<file path="src/rtl/nibble_link_pkg.sv">
// Shared types, link bit positions and the frame beat encoder for the
// host side of the 12-bit nibble link.
package nibble_link_pkg;

  typedef enum logic [2:0] {
    ST_IDLE   = 3'd0,
    ST_SEND   = 3'd1,
    ST_WAIT   = 3'd2,
    ST_CAP_HI = 3'd3,
    ST_RESP   = 3'd4,
    ST_GAP    = 3'd5
  } link_state_e;

  localparam int FRAME_BEATS = 6;
  localparam int DATA_BEATS  = 4;
  localparam int LINK_W      = 12;
  localparam int LINK_EN     = 9;
  localparam int LINK_OP     = 8;
  localparam int NIB_A_LSB   = 0;
  localparam int NIB_B_LSB   = 4;
  localparam int RES_VALID   = 8;

  // Link word for one SEND beat; beats past the data beats are commit beats with zero data.
  function automatic logic [LINK_W-1:0] frame_word(
    input logic [15:0] a,
    input logic [15:0] b,
    input logic        op,
    input logic [2:0]  beat
  );
    logic [LINK_W-1:0] w;
    w          = 12'h000;
    w[LINK_EN] = 1'b1;
    w[LINK_OP] = op;
    if (beat < 3'(DATA_BEATS)) begin
      case (beat[1:0])
        2'd0: begin w[NIB_A_LSB +: 4] = a[3:0];   w[NIB_B_LSB +: 4] = b[3:0];   end
        2'd1: begin w[NIB_A_LSB +: 4] = a[7:4];   w[NIB_B_LSB +: 4] = b[7:4];   end
        2'd2: begin w[NIB_A_LSB +: 4] = a[11:8];  w[NIB_B_LSB +: 4] = b[11:8];  end
        2'd3: begin w[NIB_A_LSB +: 4] = a[15:12]; w[NIB_B_LSB +: 4] = b[15:12]; end
        default: begin w[NIB_A_LSB +: 4] = 4'h0;  w[NIB_B_LSB +: 4] = 4'h0;     end
      endcase
    end else begin
      w[NIB_A_LSB +: 4] = 4'h0;
      w[NIB_B_LSB +: 4] = 4'h0;
    end
    return w;
  endfunction

endpackage

</file>
<file path="src/rtl/nibble_link_host_frame_tx.sv">
// Beat counter and nibble mux for the SEND phase. The word presented is the one
// for the NEXT cycle, so the host can register it straight onto link_out.
module nibble_frame_tx
  import nibble_link_pkg::*;
(
  input  logic              clock,
  input  logic              reset_n,
  input  logic              start,
  input  logic [15:0]       a,
  input  logic [15:0]       b,
  input  logic              op,
  output logic [LINK_W-1:0] word,
  output logic              done
);

  logic [2:0] beat_r;
  logic       active_r;
  logic [2:0] idx_s;

  assign done = active_r && (beat_r == 3'(FRAME_BEATS - 1));

  // Select which beat the next registered link word should carry.
  always_comb begin
    idx_s = 3'd0;
    if (start) begin
      idx_s = 3'd0;
    end else begin
      idx_s = beat_r + 3'd1;
    end
  end

  // Nibble mux for the selected beat.
  always_comb begin
    word = frame_word(a, b, op, idx_s);
  end

  // Beat counter; it only wraps when the frame ends.
  always_ff @(posedge clock or negedge reset_n) begin
    if (!reset_n) begin
      beat_r   <= 3'd0;
      active_r <= 1'b0;
    end else if (start) begin
      beat_r   <= 3'd0;
      active_r <= 1'b1;
    end else if (active_r) begin
      if (done) begin
        beat_r   <= 3'd0;
        active_r <= 1'b0;
      end else begin
        beat_r   <= beat_r + 3'd1;
        active_r <= 1'b1;
      end
    end else begin
      beat_r   <= beat_r;
      active_r <= active_r;
    end
  end

endmodule

</file>
<file path="src/rtl/nibble_link_host.sv">
// Host initiator for the nibble link: sends one operation frame, collects the
// two-byte result (or times out) and offers it on a valid/ready response port.
module nibble_link_host
  import nibble_link_pkg::*;
#(
  parameter int TIMEOUT_CYCLES = 64,
  parameter int GAP_CYCLES     = 2
) (
  input  logic        clock,
  input  logic        reset_n,
  input  logic        req_valid,
  output logic        req_ready,
  input  logic [15:0] req_a,
  input  logic [15:0] req_b,
  input  logic        req_op,
  output logic        resp_valid,
  input  logic        resp_ready,
  output logic [15:0] resp_data,
  output logic        resp_error,
  output logic [11:0] link_out,
  input  logic [8:0]  link_in
);

  localparam logic [9:0] TMO_LAST = 10'(TIMEOUT_CYCLES - 1);
  localparam logic [3:0] GAP_LAST = 4'(GAP_CYCLES - 1);

  link_state_e       state_r, state_s;
  logic [15:0]       opnd_a_r, opnd_a_s;
  logic [15:0]       opnd_b_r, opnd_b_s;
  logic              op_r, op_s;
  logic [9:0]        tmo_cnt_r, tmo_cnt_s;
  logic [3:0]        gap_cnt_r, gap_cnt_s;
  logic [7:0]        res_lo_r, res_lo_s;
  logic [15:0]       resp_data_r, resp_data_s;
  logic              resp_error_r, resp_error_s;
  logic              resp_valid_r, resp_valid_s;
  logic              req_ready_r, req_ready_s;
  logic [LINK_W-1:0] link_r, link_s;
  logic              accept_s;
  logic              tx_start_s;
  logic              tx_done_s;
  logic [LINK_W-1:0] tx_word_s;

  assign req_ready  = req_ready_r;
  assign resp_valid = resp_valid_r;
  assign resp_data  = resp_data_r;
  assign resp_error = resp_error_r;
  assign link_out   = link_r;

  nibble_frame_tx u_frame_tx (
    .clock   (clock),
    .reset_n (reset_n),
    .start   (tx_start_s),
    .a       (opnd_a_s),
    .b       (opnd_b_s),
    .op      (op_s),
    .word    (tx_word_s),
    .done    (tx_done_s)
  );

  // Next-state, capture/timeout bookkeeping and next registered output values.
  always_comb begin
    state_s      = state_r;
    opnd_a_s     = opnd_a_r;
    opnd_b_s     = opnd_b_r;
    op_s         = op_r;
    tmo_cnt_s    = tmo_cnt_r;
    gap_cnt_s    = gap_cnt_r;
    res_lo_s     = res_lo_r;
    resp_data_s  = resp_data_r;
    resp_error_s = resp_error_r;
    tx_start_s   = 1'b0;
    link_s       = 12'h000;
    accept_s     = req_valid & req_ready_r;

    case (state_r)
      ST_IDLE: begin
        if (accept_s) begin
          opnd_a_s   = req_a;
          opnd_b_s   = req_b;
          op_s       = req_op;
          tx_start_s = 1'b1;
          state_s    = ST_SEND;
        end else begin
          state_s = ST_IDLE;
        end
      end
      ST_SEND: begin
        if (tx_done_s) begin
          tmo_cnt_s = 10'd0;
          state_s   = ST_WAIT;
        end else begin
          state_s = ST_SEND;
        end
      end
      ST_WAIT: begin
        // A result arriving on the expiry cycle still wins over the timeout.
        if (link_in[RES_VALID]) begin
          res_lo_s = link_in[7:0];
          state_s  = ST_CAP_HI;
        end else if (tmo_cnt_r == TMO_LAST) begin
          resp_data_s  = 16'h0000;
          resp_error_s = 1'b1;
          state_s      = ST_RESP;
        end else if (tmo_cnt_r != 10'h3FF) begin
          tmo_cnt_s = tmo_cnt_r + 10'd1;
          state_s   = ST_WAIT;
        end else begin
          tmo_cnt_s = tmo_cnt_r;
          state_s   = ST_WAIT;
        end
      end
      ST_CAP_HI: begin
        resp_data_s  = {link_in[7:0], res_lo_r};
        resp_error_s = 1'b0;
        state_s      = ST_RESP;
      end
      ST_RESP: begin
        if (resp_ready) begin
          gap_cnt_s = 4'd0;
          state_s   = ST_GAP;
        end else begin
          state_s = ST_RESP;
        end
      end
      ST_GAP: begin
        if (gap_cnt_r == GAP_LAST) begin
          state_s = ST_IDLE;
        end else begin
          gap_cnt_s = gap_cnt_r + 4'd1;
          state_s   = ST_GAP;
        end
      end
      default: begin
        state_s = ST_IDLE;
      end
    endcase

    req_ready_s  = (state_s == ST_IDLE);
    resp_valid_s = (state_s == ST_RESP);

    // The chip samples the op select late, so it stays up until the response is taken.
    case (state_s)
      ST_SEND:                     link_s = tx_word_s;
      ST_WAIT, ST_CAP_HI, ST_RESP: link_s[LINK_OP] = op_s;
      default:                     link_s = 12'h000;
    endcase
  end

  // State and output registers; reset drops any frame in flight.
  always_ff @(posedge clock or negedge reset_n) begin
    if (!reset_n) begin
      state_r      <= ST_IDLE;
      opnd_a_r     <= 16'h0000;
      opnd_b_r     <= 16'h0000;
      op_r         <= 1'b0;
      tmo_cnt_r    <= 10'd0;
      gap_cnt_r    <= 4'd0;
      res_lo_r     <= 8'h00;
      resp_data_r  <= 16'h0000;
      resp_error_r <= 1'b0;
      resp_valid_r <= 1'b0;
      req_ready_r  <= 1'b0;
      link_r       <= 12'h000;
    end else begin
      state_r      <= state_s;
      opnd_a_r     <= opnd_a_s;
      opnd_b_r     <= opnd_b_s;
      op_r         <= op_s;
      tmo_cnt_r    <= tmo_cnt_s;
      gap_cnt_r    <= gap_cnt_s;
      res_lo_r     <= res_lo_s;
      resp_data_r  <= resp_data_s;
      resp_error_r <= resp_error_s;
      resp_valid_r <= resp_valid_s;
      req_ready_r  <= req_ready_s;
      link_r       <= link_s;
    end
  end

endmodule

</file>
<file path="config.mk">
export PLATFORM = ihp-sg13g2
export DESIGN_NAME = nibble_link_host
export DESIGN_NICKNAME = d
export VERILOG_FILES = /design/src/rtl/nibble_link_pkg.sv /design/src/rtl/nibble_link_host_frame_tx.sv /design/src/rtl/nibble_link_host.sv
export SDC_FILE = /design/constraint.sdc
export NUM_CORES = 1
export LEC_CHECK = 0
export BUFFER_PORTS_ARGS = -buffer_cell sg13g2_buf_1
export CAP_MARGIN = 10
export CORE_MARGIN = 20
export CORE_UTILIZATION = 40
export CTS_BUF_LIST = sg13g2_buf_2 sg13g2_buf_4 sg13g2_buf_8
export DETAILED_ROUTE_END_ITERATION = 16
export PLACE_DENSITY = 0.59
export SLEW_MARGIN = 20
export SYNTH_ARGS = -nofsm -noshare
export SYNTH_HDL_FRONTEND = slang
export SYNTH_HIERARCHICAL = 1
export SYNTH_SLANG_ARGS = --single-unit
</file>
<file path="constraint.sdc">
create_clock -name clock -period 2.02 [get_ports clock]
set_input_delay 0.101 -clock clock [delete_from_list [all_inputs] [get_ports clock]]
set_output_delay 0.101 -clock clock [all_outputs]
set_load 0.1 [all_outputs]
</file>
**Word-level counts from Yosys, hierarchy flattened**

Cells that the tools add are included.

- Register bits: 93
- Input port bits: 46
- Output and inout bits: 31
- Word-level logic and storage cells: 96

- $add $sub $neg: 3
- Magnitude comparators: 1
- Eq/ne operators: 23
- Multiplexer cells: 41
- Bitwise gates (word level): 1
- Reduce and logical (&&, ||, !) cells: 13

Operators with widths:

| kind | number |
|---|---|
| 16-bit 2-to-1 mux | 6 |
| 10-bit 2-to-1 mux | 4 |
| 16-bit case mux with 2 select lines | 1 |
| 8-bit case mux with 4 select lines | 1 |
| 3-bit 2-to-1 mux | 7 |
| 10-bit case mux with 2 select lines | 1 |
| 3-bit case mux with 6 select lines | 1 |
| 8-bit 2-to-1 mux | 2 |
| 2-bit != test (second input constant) | 7 |
| 1-bit 2-to-1 mux | 13 |
| 3-bit by 2-bit == test with 1-bit output (second input constant) | 4 |
| 3-bit == test (second input constant) | 4 |
| 10-bit by 1-bit adder with 10-bit output (second input constant) | 1 |
| 10-bit by 6-bit == test with 1-bit output (second input constant) | 1 |
| 10-bit != test (second input constant) | 1 |
| 4-bit 2-to-1 mux | 2 |
| 4-bit case mux with 2 select lines | 1 |
| 2-bit nonzero test | 4 |
| 3-bit by 1-bit == test with 1-bit output (second input constant) | 2 |
| 3-bit zero test | 2 |
| 3-bit AND reduction | 2 |
| 5-bit AND reduction | 1 |
| 4-bit by 1-bit adder with 4-bit output (second input constant) | 1 |
| 2-bit == test (second input constant) | 2 |
| 11 further kinds | 11 |

**Logic depth before layout (Yosys ltp)**

- Depth in word-level cells: 8
- Gate-level depth with buffers: 10
- Mapped depth without buffers: 8

**Hierarchy**

Netlist, hierarchy kept.

By module, submodules not included:

| module | instances | cells an instance | area each (um2) | seq. area each (um2) |
|---|---|---|---|---|
| nibble_link_host | 1 | 299 | 6,654.3 | 4,360.0 |
| nibble_frame_tx | 1 | 75 | 1,035.4 | 196.0 |

**Worst setup path after synthesis**

Ideal clock, no wire load.

- Path type: reg-to-reg
- From: register req_ready_r, in the netlist req_ready
- To: register link_r[2], in the netlist link_out[2]
- Setup time: 0.117 ns
- Arrival time: 1.675 ns
- Data required time: 1.903 ns
- Setup slack: 0.228 ns
- Stages on the path, launching flop included: 11
- Path buffers: 2
- Period minus slack after synthesis: 1.792 ns
- Path through: dfrbpq_1 nand3b_1 nor2_1 buf_1 buf_1 mux2_1 mux2_1 a22oi_1 o21ai_1 nor2b_1 and2_1

- Cells in the longest elaborated chain, start to end: 8
- Elaborated cells between the ends (all ways): 17
- Those cells by class: order compare (1); eq/ne (4); mux (10); bitwise (1); reduce/logical (1)

Ends and longest elaborated chain:

| item | RTL line | RTL |
|---|---|---|
| from (decl) | nibble_link_host.sv:37 | `logic req_ready_r, req_ready_s;` |
| from (signal assigned) | nibble_link_host.sv:176 | `req_ready_r <= req_ready_s;` |
| 1-bit bitwise AND * | nibble_link_host.sv:74 | `accept_s = req_valid & req_ready_r;` |
| 1-bit 2-to-1 mux * | nibble_link_host.sv:78 | `if (accept_s) begin` |
| 1-bit 2-to-1 mux * | nibble_link_host.sv:76 | `case (state_r)` |
| via tx_start_s | nibble_link_host.sv:40 | `logic tx_start_s;` |
| 3-bit 2-to-1 mux * | nibble_link_host_frame_tx.sv:25 | `if (start) begin` |
| 2-bit == test (tied with other cells) | nibble_link_pkg.sv:35 | `case (beat[1:0])` |
| 8-bit case mux with 4 select lines | nibble_link_pkg.sv:35 |  |
| 8-bit 2-to-1 mux * | nibble_link_pkg.sv:34 | `if (beat < 3'(DATA_BEATS)) begin` |
| via tx_word_s[2] | nibble_link_host.sv:42 | `logic [LINK_W-1:0] tx_word_s;` |
| 8-bit 2-to-1 mux * | nibble_link_host.sv:143 | `case (state_s)` |
| via link_s[2] | nibble_link_host.sv:38 | `logic [LINK_W-1:0] link_r, link_s;` |
| to (signal assigned) | nibble_link_host.sv:177 | `link_r <= link_s;` |
| to (decl) | nibble_link_host.sv:38 |  |

Mark *: on every way through the listed nets, which the timed path passes. The rest lies on a longest branch.
A chain may end at the register's enable or synchronous reset.

**Worst setup path after layout**

- From: register state_r[0]
- To: register link_r[7], in the netlist link_out[7]

- Elaborated cells between the ends (all ways): 19
- Those cells by class: order compare (1); eq/ne (9); mux (7); reduce/logical (2)

RTL lines:

| item | RTL line | RTL |
|---|---|---|
| from (decl) | nibble_link_host.sv:27 | `link_state_e state_r, state_s;` |
| from (signal assigned) | nibble_link_host.sv:166 | `state_r <= state_s;` |
| 3-bit zero test | nibble_link_host.sv:76 |  |
| 16-bit 2-to-1 mux | nibble_link_host.sv:76 |  |
| via opnd_b_s[3] | nibble_link_host.sv:29 | `logic [15:0] opnd_b_r, opnd_b_s;` |
| 8-bit case mux with 4 select lines | nibble_link_pkg.sv:35 |  |
| 8-bit 2-to-1 mux | nibble_link_pkg.sv:34 |  |
| via tx_word_s[7] | nibble_link_host.sv:42 |  |
| 8-bit 2-to-1 mux | nibble_link_host.sv:143 |  |
| via link_s[7] | nibble_link_host.sv:38 |  |

The timed path passes the listed nets, and every way through them passes these cells.

==> run metrics <==
xor and xnor area share after synthesis=0.566%; critical path depth=9; synth warn=4; Synth area leader=dfrbpq_1; Data required, critical path=2.24 ns; chip height=179 um; Routed WL=13700 um; largest family of logic cells by synthesized area=multiplexers; reg2reg end=link_out[7]; share of layout cells above drive strength 1=5.49%; delay of the slowest critical-path stage=0.24 ns; Pleak=619 nW; initial core utilization=42.1%; CTS tree=built; pins over their fanout limit=1; crit path launch=state_r[0]; die area=31900 um2; RR Startpoint=state_r[0]; crit path DAT=1.82 ns; final number of max-transition violations=0; number of H-tree levels=4; Worst Setup Path Type=reg -> reg; largest cells by area after synthesis=dfrbpq_1 59%, mux2_1 12%, a22oi_1 5.6%; maximum clock path buffer count=2; Final Cell Area=9320 um2; setup_tns=0 ns; global router's overall resource usage=6.06%; CP endpoint=link_out[7]; Max transition margin=82.1%; fin util=51.0%; worst path bufs/invs=3; post-synthesis simple-gate area fraction=12.1%; Compound-Gate Fraction of Synth Area=9.96%; mux cell area share after synthesis=12.3%; Final Cycle Share=79.1%; placed cell areas=8260 um2; critical path's slowest cell=dfrbpq_1; Worst R2R Setup Slack=0.42 ns; clk sink count=93; failing checks=fanout limit; Cell Area, Synth=7690 um2; antenna violations before repair=0; R2R cell count=9; Post-synth top flop=dfrbpq_1; post-layout min period=1.60 ns; final hold vios=0; Synth top area share=59.2%; Distinct cells, synth=36; #FFs+latches synth=93; FP Rows=35; largest net degree at the start of global routing=17; first-pass GRT wire length=21900 um; first-iteration detailed-routing DRC count=125; clock latency at the later pin of the worst-skew pair=0.33 ns; Pwr Density=614 nW/um2; vias in the first global route=3488; Max-cap violations=0; Area growth syn-to-layout=21.2%; Vias per Instance=5.92; worst vdd ir=3.80 mV; Crit. End Element=register; WL Metal2=7370 um; cell count after synthesis=374; worst-margin pin slew=0.449 ns; maximum clock frequency=626 MHz; CTS resizes=0; HP Class=in -> async; Syn Area/Cell=20.6 um2; WL per Instance=25.9 um; endpoints failing setup=0; Final Skew=0.00377 ns; Startpoint Class=register; antenna cells=0; Initial DRT Pass Iterations=4; Critical Path Fanout Max=8; antenna-violating nets left=0; Seq/Total Area, Yosys=59.2%; RSZ-0062 raised after global routing=no; CP most frequent cell=buf_1; core area=18300 um2; n_taps=0; HPWL Detailed=10400 um; status=finished with violations; DR WL Metal4=93 um; Die X=179 um; DRC viols=0; total clock buffers created by CTS=17; Boundary Pins=77; routability cong.=0.483; DR vias=3128; Routed Metal3 length=6230 um; I/O Buffers=76; cell family with most CP delay=buffers and inverters; Root Buffer=buf_4; clock-pin slew on the worst setup and hold paths=0.04 ns; # nets final=573; Post-CTS Repair Setup Buffers=0; critical path cell sequence=nand3b_1 -> nor2_1 -> buf_2 -> buf_1 -> buf_1 -> mux2_1 -> a22oi_1 -> a21oi_1 -> and2_1; total congestion overflow=0
[registers in the layout (all words and copies together), names as in the netlist, 4 cells and up]
signal     cells
opnd_a_r      16
opnd_b_r      16
resp_data     16
link_out      12
tmo_cnt_r     10
res_lo_r       8
gap_cnt_r      4
[power by group]
group | total [mW] | switching [mW] | internal [mW]
Combinational | 1.40 | 0.864 | 0.540
Sequential | 3.27 | 0.149 | 3.12
Clock | 1.05 | 0.445 | 0.601
Total | 5.72 | 1.46 | 4.26
[stage by stage]
step                setup WS [ns]  total power, mW  std cells  hold WS [ns]
finish                      0.423             5.72        528        0.0250
global route                0.294             5.99        528        0.0132
CTS                         0.417             5.76        527       0.00684
detailed placement          0.424             4.66        468         0.291
global placement            0.477             4.65        468         0.286
floorplan                   0.228             4.41        375         0.198
[worst min path at each step]
stage	start	end	slack (ns)	cells after the start
2_1_floorplan	reset_n	gap_cnt_r[0]	0.20	0
3_3_place_gp	resp_data[4]	resp_data[4]	0.29	2
3_5_place_dp	resp_data[4]	resp_data[4]	0.29	2
4_1_cts	req_a[6]	opnd_a_r[6]	0.007	2
5_1_grt	reset_n	res_lo_r[3]	0.01	1
6_report	reset_n	res_lo_r[3]	0.02	1
[final cells by class]
type	count	area [um2]
multi-input cells	227	2690
inverters	31	169
tie cells	3	21.8
fillers	1023	8970
clock buffers	17	392
clock inverters	3	16.3
repair buffers	154	1480
flip-flops and latches	93	4560
[what timing repair did]
action	4_1_cts	5_1_grt
hold endpoints to repair	47	1
hold buffers	39	1
endpoints found under the setup margin	0	0
[layout by cell type, fill, tap and decap left out]
| cell | n |
|---|---|
| tiehi | 1 |
| buf_1 | 113 |
| nand2_2 | 2 |
| nand3_1 | 10 |
| buf_2 | 1 |
| and2_1 | 15 |
| a22oi_1 | 40 |
| buf_4 | 1 |
| a21o_1 | 6 |
| mux2_1 | 52 |
| nand2_1 | 9 |
| xnor2_1 | 2 |
| and3_1 | 2 |
| nand4_1 | 4 |
| nand2b_1 | 9 |
| and4_1 | 2 |
| or2_1 | 4 |
| nor2_2 | 3 |
| inv_1 | 34 |
| xor2_1 | 1 |
| nand3b_1 | 2 |
| a21oi_1 | 14 |
| nor4_1 | 3 |
| nor3_1 | 5 |
| dlygate4sd3_1 | 40 |
| or4_1 | 1 |
| o21ai_1 | 11 |
| buf_8 | 16 |
| a221oi_1 | 1 |
| dfrbpq_1 | 93 |
| tielo | 2 |
| nor2_1 | 16 |
| nor3_2 | 2 |
| nor2b_2 | 3 |
| nor2b_1 | 7 |
| a21oi_2 | 1 |
[cell usage after synthesis, types with 2 or more instances]
cell / n
nor2_2: 3
a21oi_1: 14
and2_1: 15
o21ai_1: 11
and4_1: 2
inv_1: 31
or2_1: 4
buf_16: 2
nand2_1: 9
dfrbpq_1: 93
nor2b_2: 3
buf_4: 2
a21o_1: 6
nor2_1: 16
mux2_1: 52
nor4_1: 3
xnor2_1: 2
nor3_2: 2
buf_2: 4
nand2_2: 2
nand3b_1: 2
nor2b_1: 7
a22oi_1: 40
nand3_1: 10
nor3_1: 5
nand2b_1: 9
nand4_1: 4
and3_1: 2
buf_1: 12
[layer usage]
metal	vias to the layer above	part of all wire (%)	global-route usage [%]
Metal5	-	0	0
Metal4	0	0.68	0
Metal3	33	46	10.0
Metal2	1404	54	14.7
Metal1	1691	-	-
[kinds of logic after synthesis]
family | count (synthesis)
AND/OR/NAND/NOR | 99
flip-flops | 93
AO/OA/AOI/OAI | 73
multiplexers | 52
buffers and inverters | 52
XOR/XNOR | 3
other | 2
Note: power is estimated with default switching activity, not from simulation.
